## src/rtl/mux8way_arb_pkg.sv

```systemverilog
// Shared constants, state encoding and helpers for the 8-way round-robin arbiter.
// Optional grant timeout is enabled by defining MUX8_ARB_TIMEOUT_EN.
package mux8way_arb_pkg;

    localparam int NUM_REQ = 8;
    localparam int SEL_W   = 3;

    typedef enum logic {
        IDLE  = 1'b0,
        GRANT = 1'b1
    } arb_state_e;

    // Starting from 7 makes the first search after reset begin at requester 0.
    localparam logic [SEL_W-1:0] LAST_OWNER_RST = 3'd7;

    function automatic logic [NUM_REQ-1:0] onehot8(input logic [SEL_W-1:0] idx);
        onehot8 = 8'b0000_0001 << idx;
    endfunction

endpackage

```

## src/rtl/mux8way_arbiter_rr_pick8.sv

```systemverilog
// Combinational round-robin picker: first set bit of req at or above start,
// wrapping 7 -> 0.
module rr_pick8
    import mux8way_arb_pkg::*;
(
    input  logic [NUM_REQ-1:0] req,
    input  logic [SEL_W-1:0]   start,
    output logic               found,
    output logic [SEL_W-1:0]   idx
);

    logic [2*NUM_REQ-1:0] dbl_s;
    logic [NUM_REQ-1:0]   rot_s;
    logic [SEL_W-1:0]     off_s;

    // Rotate so requester 'start' sits at bit 0, priority-encode, then rotate back.
    always_comb begin
        dbl_s = {req, req};
        rot_s = dbl_s[start +: NUM_REQ];
        off_s = 3'd0;
        for (int j = NUM_REQ - 1; j >= 0; j--) begin
            off_s = rot_s[j] ? 3'(j) : off_s;
        end
        found = |req;
        idx   = start + off_s;
    end

endmodule

```

## src/rtl/mux8way_arbiter.sv

```systemverilog
// Round-robin arbiter owning the select of a Mux8Way datapath; all outputs registered.
// Define MUX8_ARB_TIMEOUT_EN to force-release an owner after HOLD_MAX cycles.
module mux8way_arbiter
    import mux8way_arb_pkg::*;
#(
    parameter int unsigned HOLD_MAX = 15
) (
    input  logic               clk,
    input  logic               rst,
    input  logic [NUM_REQ-1:0] req,
    input  logic               done,
    output logic [NUM_REQ-1:0] grant,
    output logic               grant_valid,
    output logic [SEL_W-1:0]   sel,
    output logic               timeout
);

    arb_state_e         state_r;
    arb_state_e         state_nxt_s;
    logic [SEL_W-1:0]   last_owner_r;
    logic [SEL_W-1:0]   last_owner_nxt_s;

    logic [NUM_REQ-1:0] pick_req_s;
    logic [SEL_W-1:0]   pick_start_s;
    logic               pick_found_s;
    logic [SEL_W-1:0]   pick_idx_s;

    logic               owner_req_s;
    logic               force_rel_s;
    logic               release_s;
    logic               take_s;

    logic [NUM_REQ-1:0] grant_nxt_s;
    logic               valid_nxt_s;
    logic [SEL_W-1:0]   sel_nxt_s;
    logic               timeout_nxt_s;

`ifdef MUX8_ARB_TIMEOUT_EN
    localparam logic [7:0] HOLD_LAST = 8'(HOLD_MAX - 1);
    logic [7:0] hold_cnt_r;
    logic [7:0] hold_cnt_nxt_s;
`endif

    // Release conditions and the request vector offered to the picker.
    always_comb begin
        owner_req_s = req[last_owner_r];
`ifdef MUX8_ARB_TIMEOUT_EN
        force_rel_s = (state_r == GRANT) && owner_req_s && !done && (hold_cnt_r == HOLD_LAST);
`else
        force_rel_s = 1'b0;
`endif
        release_s    = (state_r == GRANT) && (done || !owner_req_s || force_rel_s);
        // The releasing owner must not win its own release edge.
        pick_req_s   = (state_r == GRANT) ? (req & ~onehot8(last_owner_r)) : req;
        pick_start_s = last_owner_r + 3'd1;
    end

    rr_pick8 u_pick (
        .req   (pick_req_s),
        .start (pick_start_s),
        .found (pick_found_s),
        .idx   (pick_idx_s)
    );

    // Next-state logic.
    always_comb begin
        state_nxt_s = state_r;
        take_s      = 1'b0;
        case (state_r)
            IDLE: begin
                if (pick_found_s) begin
                    state_nxt_s = GRANT;
                    take_s      = 1'b1;
                end else begin
                    state_nxt_s = IDLE;
                end
            end
            GRANT: begin
                if (release_s) begin
                    if (pick_found_s) begin
                        state_nxt_s = GRANT;
                        take_s      = 1'b1;
                    end else begin
                        state_nxt_s = IDLE;
                    end
                end else begin
                    state_nxt_s = GRANT;
                end
            end
            default: begin
                state_nxt_s = IDLE;
            end
        endcase
    end

    // Next values of the registered outputs and owner tracking.
    always_comb begin
        grant_nxt_s      = grant;
        valid_nxt_s      = grant_valid;
        sel_nxt_s        = sel;
        last_owner_nxt_s = last_owner_r;
        timeout_nxt_s    = force_rel_s;
        if (take_s) begin
            grant_nxt_s      = onehot8(pick_idx_s);
            valid_nxt_s      = 1'b1;
            sel_nxt_s        = pick_idx_s;
            last_owner_nxt_s = pick_idx_s;
        end else if (state_nxt_s == IDLE) begin
            grant_nxt_s = 8'b0000_0000;
            valid_nxt_s = 1'b0;
        end else begin
            grant_nxt_s = grant;
        end
    end

`ifdef MUX8_ARB_TIMEOUT_EN
    // Hold counter: zero on a fresh grant, counts while the same owner keeps the path.
    always_comb begin
        if (take_s) begin
            hold_cnt_nxt_s = 8'd0;
        end else if ((state_r == GRANT) && (state_nxt_s == GRANT)) begin
            hold_cnt_nxt_s = hold_cnt_r + 8'd1;
        end else begin
            hold_cnt_nxt_s = 8'd0;
        end
    end

    // Hold counter register.
    always_ff @(posedge clk or posedge rst) begin
        if (rst) begin
            hold_cnt_r <= 8'd0;
        end else begin
            hold_cnt_r <= hold_cnt_nxt_s;
        end
    end
`endif

    // State and owner registers.
    always_ff @(posedge clk or posedge rst) begin
        if (rst) begin
            state_r      <= IDLE;
            last_owner_r <= LAST_OWNER_RST;
        end else begin
            state_r      <= state_nxt_s;
            last_owner_r <= last_owner_nxt_s;
        end
    end

    // Output registers.
    always_ff @(posedge clk or posedge rst) begin
        if (rst) begin
            grant       <= 8'b0000_0000;
            grant_valid <= 1'b0;
            sel         <= 3'd0;
            timeout     <= 1'b0;
        end else begin
            grant       <= grant_nxt_s;
            grant_valid <= valid_nxt_s;
            sel         <= sel_nxt_s;
            timeout     <= timeout_nxt_s;
        end
    end

endmodule
```

## config.mk

```make
export PLATFORM = asap7
export DESIGN_NAME = mux8way_arbiter
export DESIGN_NICKNAME = d
export VERILOG_FILES = /design/src/rtl/mux8way_arb_pkg.sv /design/src/rtl/mux8way_arbiter_rr_pick8.sv /design/src/rtl/mux8way_arbiter.sv
export SDC_FILE = /design/constraint.sdc
export NUM_CORES = 1
export LEC_CHECK = 0
export BUFFER_PORTS_ARGS = -buffer_cell BUFx2_ASAP7_75t_R
export CORE_MARGIN = 1
export CORE_UTILIZATION = 50
export CORNER = BC
export DETAILED_ROUTE_END_ITERATION = 8
export GPL_TIMING_DRIVEN = 1
export HOLD_SLACK_MARGIN = 8.0
export PLACE_DENSITY = 0.81
export SLEW_MARGIN = 30
export SYNTH_ARGS = -nofsm -noshare
export SYNTH_HDL_FRONTEND = slang
export SYNTH_SLANG_ARGS = --single-unit
```

## constraint.sdc

```tcl
# times in ps, capacitances in fF
create_clock -name clk -period 940 [get_ports clk]
set_input_delay 94 -clock clk [delete_from_list [all_inputs] [get_ports clk]]
set_output_delay 94 -clock clk [all_outputs]
set_load 2 [all_outputs]
```

# Word-level counts from Yosys, hierarchy flattened
# Cells that the tools add are included.
# Widths: inputs -> output; s select.
# totals
memories	0
out_inout_bits	13
romBits	0
word_cells	39
latch_bits	0
input_bits	11
ramBits	0
register_bits	16
# op_classes
n_eq_ne	1
n_reduce_logical	4
bitwise	3
addsub	2
n_mul	0
muxes	20
div_mod_pow	0
n_shift	3
magnitude_cmp	1
# op_table
operator	count
$mux 3	8
$mux 8	3
$shiftx 16x4->8	1
$shl 1x3->8 const A	2
$and 8x8->8	1
$not 8->8	1
$reduce_or 8->1	1
$mux 1	6
$lt 3x4->1 const B	1
$pmux 1 s2	2
$add 3x1->3 const B	1
$add 3x3->3	1
$bmux 1 s3	1
$ne 2x1->1 const B	1
$logic_and 1x1->1	1
$logic_not 1->1	1
$logic_or 1x1->1	1
$not 1->1	1

# Longest topological paths before layout
# Gate-level depths: netlist (run 1).
# depth
ltp_word	16
mapped_depth	16
ltp_nobuf	15

# Hierarchy
# A second synthesis (run 1) with hierarchy kept.
# unflattened
cells_unflattened	209
area_unflattened_um2	24.917
# modules_own_cells
mod	seq_area_each_um2	cells_each	area_per_inst_um2	n_inst
mux8way_arbiter	6.065	119	15.674	1
rr_pick8	0.000	90	9.244	1

# Worst setup path before layout (run 1)
# No wires, ideal clock.
# synth_path
path_kind	in2reg
start	input req[3]
end	register grant[5]
slack_ps	567.4
required_ps	925.1
arrival_time_ps	357.7
setup_time_ps	14.9
path_buffers	0
path_stages	13
path_cell_list	INVx1 > AO211x2 > AO33x2 > AO221x1 > OA211x2 > OA211x2 > INVx1 > FAx1 > XNOR2x2 > NAND2x1 > OR3x1 > NAND2x1 > AO32x2
# synth_via
elab_chain_cells	14
word_cells_on_any_way	26
classes_between	add/sub (1); eq/ne (1); shift (2); mux (17); bitwise (1); reduce/logical (4)
# synth_lines
element	line_no	source
start: declaration	mux8way_arbiter.sv:10	input logic [NUM_REQ-1:0] req,
$and 8x8->8	mux8way_arbiter.sv:54	pick_req_s = (state_r == GRANT) ? (req & ~onehot8(last_owner_r)) : req;
$mux 8	mux8way_arbiter.sv:54	
$shiftx 16x4->8	mux8way_arbiter_rr_pick8.sv:19	rot_s = dbl_s[start +: NUM_REQ];
$mux 3 (8 in a row)	mux8way_arbiter_rr_pick8.sv:22	off_s = rot_s[j] ? 3'(j) : off_s;
$add 3x3->3	mux8way_arbiter_rr_pick8.sv:25	idx = start + off_s;
$shl 1x3->8	mux8way_arb_pkg.sv:17	onehot8 = 8'b0000_0001 << idx;
$mux 8	mux8way_arbiter.sv:103	if (take_s) begin
end signal: assignment	mux8way_arbiter.sv:157	grant <= grant_nxt_s;
end: declaration	mux8way_arbiter.sv:12	output logic [NUM_REQ-1:0] grant,
# Several ways; a longest one is shown, not always the timed one. The select of a mux whose other input is x is not followed.
# A chain may end at the register's enable or synchronous reset.

# Worst setup path after layout (run 1)
# layout_path
start	register last_owner_r[1]
end	register grant[5]
# layout_via
elab_chain_cells	16
word_cells_on_any_way	29
classes_between	add/sub (2); eq/ne (1); shift (3); mux (17); bitwise (2); reduce/logical (4)
# layout_lines
element	line_no	source
start: declaration	mux8way_arbiter.sv:20	logic [SEL_W-1:0] last_owner_r;
start signal: assignment	mux8way_arbiter.sv:145	last_owner_r <= last_owner_nxt_s;
branches (longest 16 deep; another with $add 3x1->3)	-	
# Several ways; the timed one is not identified. The select of a mux whose other input is x is not followed.

==> results of run 1 <==
[cells by family after synthesis]
kind of cell             synth area share (%)
AND/OR/NAND/NOR                          25.4
XOR/XNOR                                 3.78
buffers and inverters                    8.50
other                                   0.333
adder cells (fa/ha/maj)                 0.778
AO/OA/AOI/OAI                            38.1
flip-flops                               23.1
[placed cells by master, fill, tap and decap left out, drive strengths merged, types with 5 or more instances in the layout]
master     count
AND3           8
XNOR2          5
OAI21          5
INV           26
NOR2           7
OA21          10
BUF           26
TIEHI         16
NAND2         22
DFFASRHQN     16
AND2           6
AO21          10
OR4            5
AO32           9
OR3           13
OA211         12
[synthesized netlist by cell type, drive strengths merged (4+ instances only)]
master and instances:
OR3 13, OA211 12, AO32 9, AO33 4, OAI21 5, AOI21 4, OA21 10, OR4 5
NOR2 7, AND3 8, AO21 10, AO221 4, INV 26, AND4 4, NAND2 22, DFFASRHQN 16
XNOR2 5, BUF 12, AND2 6
[critical path, stage by stage (launching register included)]
cell and delay (ps):
DFFASRHQNx1 118, XOR2x2 61, INVx5 10, AND3x2 20, AO33x2 35, AOI211x1 18
AO22x2 25, OAI21x1 9, AO21x1 16, OR2x2 18, FAx1 25, XNOR2x2 26
NAND2x1 8, OR3x1 23, NAND2x1 18, AO32x2 26
[layer usage]
layer | GRT usage [%] | wire (um) | vias up
M1 | - | - | 823
M3 | 14.3 | 253 | 166
M6 | 0 | 0 | 0
M2 | 16.1 | 182 | 1173
M5 | 1.38 | 10 | 0
M4 | 2.22 | 57 | 13
M7 | 0 | 0 | -
[state kept, by name, summed over array words and instances (netlist names)]
| register | count |
|---|---|
| last_owner_r | 3 |
| sel | 3 |
| grant | 8 |
| state_r | 1 |
| grant_valid | 1 |
[worst max path at each step]
stage / from / endpoint / slack (ps) / depth (start not counted)
floorplan: req[3] / grant[5] / 567 / 13
detailed placement: last_owner_r[0] / grant[5] / 467 / 14
finish: last_owner_r[1] / grant[5] / 458 / 15
global placement: last_owner_r[0] / grant[7] / 472 / 13
CTS: last_owner_r[0] / grant[5] / 463 / 14
global route: last_owner_r[0] / grant[5] / 443 / 14
[stage by stage]
step / hold slack (ps) / worst slack (ps) / cells
floorplan: 38.3 / 567 / 226
global placement: 39.6 / 472 / 288
detailed placement: 40.2 / 467 / 288
CTS: 40.3 / 463 / 292
global route: 41.6 / 443 / 292
finish: 40.0 / 458 / 292
[cell type report]
type | instances | area (um2) | share of cell area, %
flip-flops and latches | 16 | 6.07 | 20.6
multi-input cells | 155 | 17.9 | 60.8
inverters | 26 | 1.20 | 4.07
tie cells | 17 | 0.744 | 2.53
clock buffers | 4 | 0.394 | 1.34
repair buffers | 22 | 1.60 | 5.46
well taps | 52 | 1.52 | 5.16
==> reports/qor.csv, run 1 <==
metric,value,unit
status,finished clean,
cp_max_fo,30,
synth.ff_latch_count,16,
synth_top_cell_area_share,23.1,%
slew_headroom,39.9,%
clock_path_buffers,2,
fin_util,58.3,%
cts_resized,0,
first_iter_violations,39,
cts.sinks,16,
arrival,502,ps
rows,26,
synth_cells,211,
ios,24,
clkLatencyLatePin,32,ps
stdcell_area,29.4,um2
syn-cell-area,26.2,um2
hold_viol,0,
start_kind,flop,
hold-path-cell-count,1,
detail-route-antenna-nets,0,
gp_congestion,0.518,
setup_viol,0,
diodes,0,
critPathRequiredTime,960,ps
grt_pass1_wl,812,um
synth_top_cell_by_area,DFFASRHQNx1,
fmax,2.07,GHz
core_area,50.4,um2
placed_area,29.0,um2
synth_ff_type,DFFASRHQNx1,
hold_end,sel[1],
cp-end-kind,flop,
critPathKind,flop to flop,
grt_pass1_vias,1834,
synth-seq-area-share,23.1,%
drt_pass1_iterations,4,
numPortBuffers,22,
synth_warnings,1,
tns,0,ps
cts_hold_buf,0,
drive_gt1_share,35.0,%
finalMaxSlewViolations,0,
post-route-min-period,482,ps
die-area,85.5,um2
h-tree-depth,1,
vias,2175,
ys_types,45,
timing.rr.start,last_owner_r[1],
fin_crit_sh,51.3,%
hold_path.startpoint,sel[1],
skew,2.16,ps
rsz0062_at_grt,no,
syn_area_per_cell,0.124,um2
worstHoldPathType,flop to flop,
track_usage,7.03,%
cts_tree,built,
wl,504,um
grt_overflow,0,
fp.dieW,9.24,um
max_cap_viol_count,0,
cts_buffers,3,
postSynth.asyncResetShare,100,%
area_delta_synth_final,11.9,%
via_per_inst,7.45,
r2r_end,grant[5],
synth_area_leaders,"DFFASRHQNx1 (23%), NAND2x1 (7.3%), OA211x2 (5.3%)",
reg2reg_slack,458,ps
wire_per_inst,1.73,um
tightest_slew,192,ps
postCtsSetupRepairBufs,0,
clk_pin_slew_worst_paths,20,ps
reg2reg_depth,15,
drcViolationCount,0,
cts-root-buf,BUFx2,
die_h,9.24,um
place_hpwl,392,um
grt_max_degree,31,
fillers,286,
start_util,52.1,%
fin_nets,253,
Power of run 1 is left out: the tool's default activity adds up to more than one toggle a clock period on the data nets, which glitch-free logic cannot reach.
==> inputs of run 2 (changes only) <==
clock period = 480 ps   (was 940 ps; I/O delays follow)
==> reports/qor.csv, run 2 (synthesized netlist as in run 1, its figures left out) <==
metric,value,unit,change
cp_max_fo,16,,was 30
cp_slowest_cell,DFFASRHQNx1,,unchanged
die_h,9.24,um,unchanged
numPortBuffers,22,,unchanged
place_hpwl,420,um,was 392 um
ios,24,,unchanged
worstHoldPathType,input pin to asynchronous set/reset pin,,was flop to flop
start_kind,flop,,unchanged
status,finished clean,,unchanged
arrival,450,ps,was 502 ps
detail-route-antenna-nets,0,,unchanged
grt_pass1_vias,1896,,was 1834
grt_max_degree,20,,was 31
critPathKind,flop to flop,,unchanged
cts.sinks,16,,unchanged
critPathRequiredTime,500,ps,was 960 ps
fin_crit_sh,89.7,%,was 51.3%
rsz0062_at_grt,no,,unchanged
dr_wl_m4,44,um,was 57 um
max_cap_viol_count,0,,unchanged
wire_per_inst,1.78,um,was 1.73 um
max_flop_register,grant,,unchanged
final_cell_mix,"INVx1 (25), BUFx2 (25), NAND2x1 (22)",,unchanged
postCtsSetupRepairBufs,0,,unchanged
fin_nets,256,,was 253
gp_congestion,0.509,,was 0.518
fp.dieW,9.24,um,unchanged
largest_register_ffs,8,,unchanged
cp-end-kind,flop,,unchanged
finalMaxSlewViolations,0,,unchanged
core_area,50.4,um2,unchanged
cts_hold_buf,0,,unchanged
clk_pin_slew_worst_paths,20,ps,about the same
post-route-min-period,431,ps,was 482 ps
area_delta_synth_final,12.9,%,was 11.9%
slew_headroom,67.9,%,was 39.9%
cts_resized,0,,unchanged
first_iter_violations,18,,was 39
path_buf_inv,1,,unchanged
cts_tree,built,,unchanged
diodes,0,,unchanged
cts-root-buf,BUFx2,,unchanged
cts_buffers,3,,unchanged
grt_overflow,0,,unchanged
grt_pass1_wl,843,um,was 812 um
drt_pass1_iterations,3,,was 4
timing.rr.start,last_owner_r[0],,was last_owner_r[1]
tns,0,ps,unchanged
routed-wl-m3,272,um,was 253 um
die-area,85.5,um2,unchanged
hold_viol,0,,unchanged
clkLatencyLatePin,32,ps,about the same
path_cells,INVx1 > OA211x2 > OR3x1 > AND2x2 > AO22x2 > OAI21x1 > AO21x1 > OR2x2 > FAx1 > XNOR2x2 > NAND2x1 > OR3x1 > NAND2x1 > AO32x2,,was XOR2x2 > INVx5 > AND3x2 > AO33x2 > AOI211x1 > AO22x2 > OAI21x1 > AO21x1 > OR2x2 > FAx1 > XNOR2x2 > NAND2x1 > OR3x1 > NAND2x1 > AO32x2
fmax,2.32,GHz,was 2.07 GHz
via_per_inst,7.26,,was 7.45
start_util,52.1,%,unchanged
vias,2143,,was 2175
top_regs,"grant (8), last_owner_r (3), sel (3)",,unchanged
track_usage,7.33,%,was 7.03%
rows,26,,unchanged
critPathMaxStageDelay,77,ps,was 118 ps
drcViolationCount,0,,unchanged
tightest_slew,103,ps,was 192 ps
clock_path_buffers,2,,unchanged
wl,524,um,was 504 um
drive_gt1_share,35.8,%,was 35.0%
setup_viol,0,,unchanged
critPathLaunch,last_owner_r[0],,was last_owner_r[1]
path_delay_family,compound AO/OA/AOI/OAI gates,,unchanged
h-tree-depth,1,,unchanged
skew,2.09,ps,was 2.16 ps
wl_m2,193,um,was 182 um
==> run 2: cell count changes in the layout (fill, tap and decap cells not counted) <==
cell and delta:
BUFx3 +3
==> run 2: per-stage QoR <==
stage               hold WS [ps]  area [um2]  utilization [%]  instances  worst slack, ps
detailed placement          40.8        29.2             58.0        291             57.8
finish                      35.8        29.6             58.8        295             49.3
CTS                         36.9        29.6             58.8        295             53.3
floorplan                   38.3        26.9                -        226              113
global placement            39.5        29.2             58.0        291             63.2
global route                38.5        29.6             58.8        295             37.7
==> run 2: routing by layer <==
layer,global-route usage [%],share of wire (%),vias to the layer above
M7,0,0,-
M6,0,0,0
M5,1.53,2.7,0
M4,1.65,8.4,15
M3,15.6,52,118
M2,16.5,37,1183
M1,-,-,827
==> run 2: final timing paths <==
kind / end / slack [ps] / cells after the start
max: grant[7] / 49 / 14
min: sel[1] / 36 / 2
max reg2reg: grant[7] / 49 / 14
min reg2reg: sel[1] / 41 / 1
max in group asynchronous: last_owner_r[0] / 401 / 2
min in group clk: sel[1] / 41 / 1
==> run 2: layout make-up <==
class / instances / area, um2
Fill cell: 299 / 20.8
Inverter: 26 / 1.20
Tap cell: 52 / 1.52
Timing Repair Buffer: 25 / 1.87
Sequential cell: 16 / 6.07
Tie cell: 17 / 0.744
Clock buffer: 4 / 0.394
Multi-Input combinational cell: 155 / 17.9
Power of run 2 is left out for the same reason.
==> inputs of run 3 (changes only) <==
ABC_AREA = 1   (was unset)
PLACE_DENSITY = 0.8   (was 0.81)
==> reports/qor.csv, run 3 <==
metric,value,unit,change
status,finished clean,,unchanged
track_usage,6.77,%,was 7.33%
timing.rr.start,last_owner_r[1],,was last_owner_r[0]
grt_pass1_wl,811,um,was 843 um
dp.cells,320,,was 291
via_per_inst,6.27,,was 7.26
hold-path-cell-count,4,,
fin_crit_sh,85.9,%,was 89.7%
gp_congestion,0.603,,was 0.509
yosysMostFrequentCell,NAND2x1,,was INVx1
drt_pass1_iterations,4,,was 3
place_ws,73.9,ps,was 57.8 ps
layout.cells.most_common,NAND2x1,,
drive_gt1_share,25.2,%,was 35.8%
die_h,9.44,um,was 9.24 um
rsz0062_at_grt,no,,unchanged
fillers,300,,was 299
h-tree-depth,1,,unchanged
top_regs,"grant (8), last_owner_r (3), sel (3)",,unchanged
cts_resized,0,,unchanged
synth_top_cell_by_area,DFFASRHQNx1,,unchanged
synth.ff_latch_count,16,,unchanged
postCtsSetupRepairBufs,0,,unchanged
synth_area_leaders,"DFFASRHQNx1 (22%), NAND2x1 (13%), AOI21x1 (12%)",,"was DFFASRHQNx1 (23%), NAND2x1 (7.3%), OA211x2 (5.3%)"
place_hpwl,402,um,was 420 um
synth_top_cell_area_share,21.9,%,was 23.1%
largest_register_ffs,8,,unchanged
critPathKind,flop to flop,,unchanged
start_util,51.3,%,was 52.1%
wire_per_inst,1.45,um,was 1.78 um
first_iter_violations,36,,was 18
drcViolationCount,0,,unchanged
tightest_slew,102,ps,was 103 ps
numPortBuffers,22,,unchanged
critPathMaxStageDelay,84,ps,was 77 ps
clock_path_buffers,2,,unchanged
post-route-min-period,412,ps,was 431 ps
detail-route-antenna-nets,0,,unchanged
hold_path.startpoint,done,,
cp_slowest_cell,DFFASRHQNx1,,unchanged
r2r_end,grant[6],,was grant[7]
die-area,89.1,um2,was 85.5 um2
grt_overflow,0,,unchanged
cts_hold_buf,0,,unchanged
synth-seq-area-share,21.9,%,was 23.1%
wl,470,um,was 524 um
diodes,0,,unchanged
slew_headroom,68.0,%,was 67.9%
hold_viol,0,,unchanged
stdcell_count,324,,was 295
core_area,53.9,um2,was 50.4 um2
timing.hold.ws,33.7,ps,was 35.8 ps
fmax,2.42,GHz,was 2.32 GHz
fp.dieW,9.44,um,was 9.24 um
grt_max_degree,17,,was 20
start_kind,flop,,unchanged
vias,2032,,was 2143
register_area,6.07,um2,unchanged
reg2reg_depth,16,,was 14
final_cell_mix,"NAND2x1 (40), INVx1 (31), AOI21x1 (29)",,"was INVx1 (25), BUFx2 (25), NAND2x1 (22)"
grt_pass1_vias,1813,,was 1896
ios,24,,unchanged
cts_buffers,3,,unchanged
yosys-top-cells-count,"NAND2x1 (40), INVx1 (31), AOI21x1 (29)",,"was INVx1 (25), NAND2x1 (22), DFFASRHQNx1 (16)"
cp-end-kind,flop,,unchanged
path_buf_inv,2,,was 1
path_delay_family,simple AND/OR/NAND/NOR gates,,was compound AO/OA/AOI/OAI gates
cp_max_fo,13,,was 16
hold_end,state_r,,
reg2reg_slack,68,ps,was 49 ps
critPathRequiredTime,499,ps,was 500 ps
worstHoldPathType,input pin to flop,,was input pin to asynchronous set/reset pin
max_flop_register,grant,,unchanged
ys_types,33,,was 45
max_cap_viol_count,0,,unchanged
syn_area_per_cell,0.117,um2,was 0.124 um2
cts-root-buf,BUFx2,,unchanged
path_cells,NAND2x1 > NAND2x2 > NAND2x1 > OAI21x1 > AND2x2 > AOI21x1 > INVx1 > AOI21x1 > OAI21x1 > AOI21x1 > NAND2x1 > FAx1 > XNOR2x2 > XNOR2x2 > INVx2 > OAI21x1,,was INVx1 > OA211x2 > OR3x1 > AND2x2 > AO22x2 > OAI21x1 > AO21x1 > OR2x2 > FAx1 > XNOR2x2 > NAND2x1 > OR3x1 > NAND2x1 > AO32x2
synth_warnings,1,,unchanged
arrival,431,ps,was 450 ps
syn-cell-area,27.7,um2,was 26.2 um2
synth_ff_type,DFFASRHQNx1,,unchanged
postSynth.asyncResetShare,100,%,unchanged
fin_nets,283,,was 256
tns,0,ps,unchanged
layout_setup_ws,67.6,ps,was 49.3 ps
area_delta_synth_final,12.0,%,was 12.9%
critPathLaunch,last_owner_r[1],,was last_owner_r[0]
clk_pin_slew_worst_paths,21,ps,was 20 ps
skew,2.33,ps,was 2.09 ps
clkLatencyLatePin,32,ps,about the same
rows,27,,was 26
cts_tree,built,,unchanged
multiInputGateArea,18.4,um2,was 17.9 um2
cts.sinks,16,,unchanged
synth_cells,236,,was 211
finalMaxSlewViolations,0,,unchanged
setup_viol,0,,unchanged
## run 3: layer usage
layer | track usage (%) | share of wire [%] | routed length (um)
M7 | 0 | 0 | 0
M6 | 0 | 0 | 0
M5 | 1.93 | 3.8 | 18
M4 | 0.925 | 7.7 | 36
M3 | 12.7 | 49 | 229
M2 | 17.4 | 39 | 185
## run 3: logic make-up (layout without fill, tap and decap cells)
logic type               count (synthesis)  after routing  synth area share (%)
AND/OR/NAND/NOR                         88             88                  32.1
AO/OA/AOI/OAI                           76             76                  31.8
buffers and inverters                   50             69                  11.4
flip-flops                              16             16                  21.9
XOR/XNOR                                 3              3                  1.74
other                                    2             17                 0.316
adder cells (fa/ha/maj)                  1              1                 0.737
## run 3: layout make-up
cell class              instances  area share [%]
clock buffers                   4            1.27
flip-flops and latches         16            19.6
repair buffers                 24            5.74
tie cells                      17            2.40
well taps                      54            5.08
multi-input cells             168            59.3
inverters                      41            6.68
## run 3: how the worst max path moves through the flow
stage                    end  slack, ps  cells past startpoint
floorplan           grant[4]        142                     19
global placement    grant[7]         78                     16
detailed placement  grant[5]         74                     16
CTS                 grant[5]         69                     16
global route        grant[7]         54                     15
finish              grant[6]         68                     16
## run 3: stage by stage
stage / cell area (um2) / util (%)
CTS: 31.0 / 57.5
global placement: 30.6 / 56.7
finish: 31.0 / 57.5
floorplan: 28.3 / -
detailed placement: 30.6 / 56.7
global route: 31.0 / 57.5
## run 3: worst register-to-register path: stages, from the launching register on
cell	delay, ps
DFFASRHQNx1	84
NAND2x1	39
NAND2x2	31
NAND2x1	26
OAI21x1	14
AND2x2	20
AOI21x1	13
INVx1	14
AOI21x1	12
OAI21x1	9
AOI21x1	15
NAND2x1	13
FAx1	22
XNOR2x2	30
XNOR2x2	31
INVx2	16
OAI21x1	12
Power of run 3 is left out for the same reason.
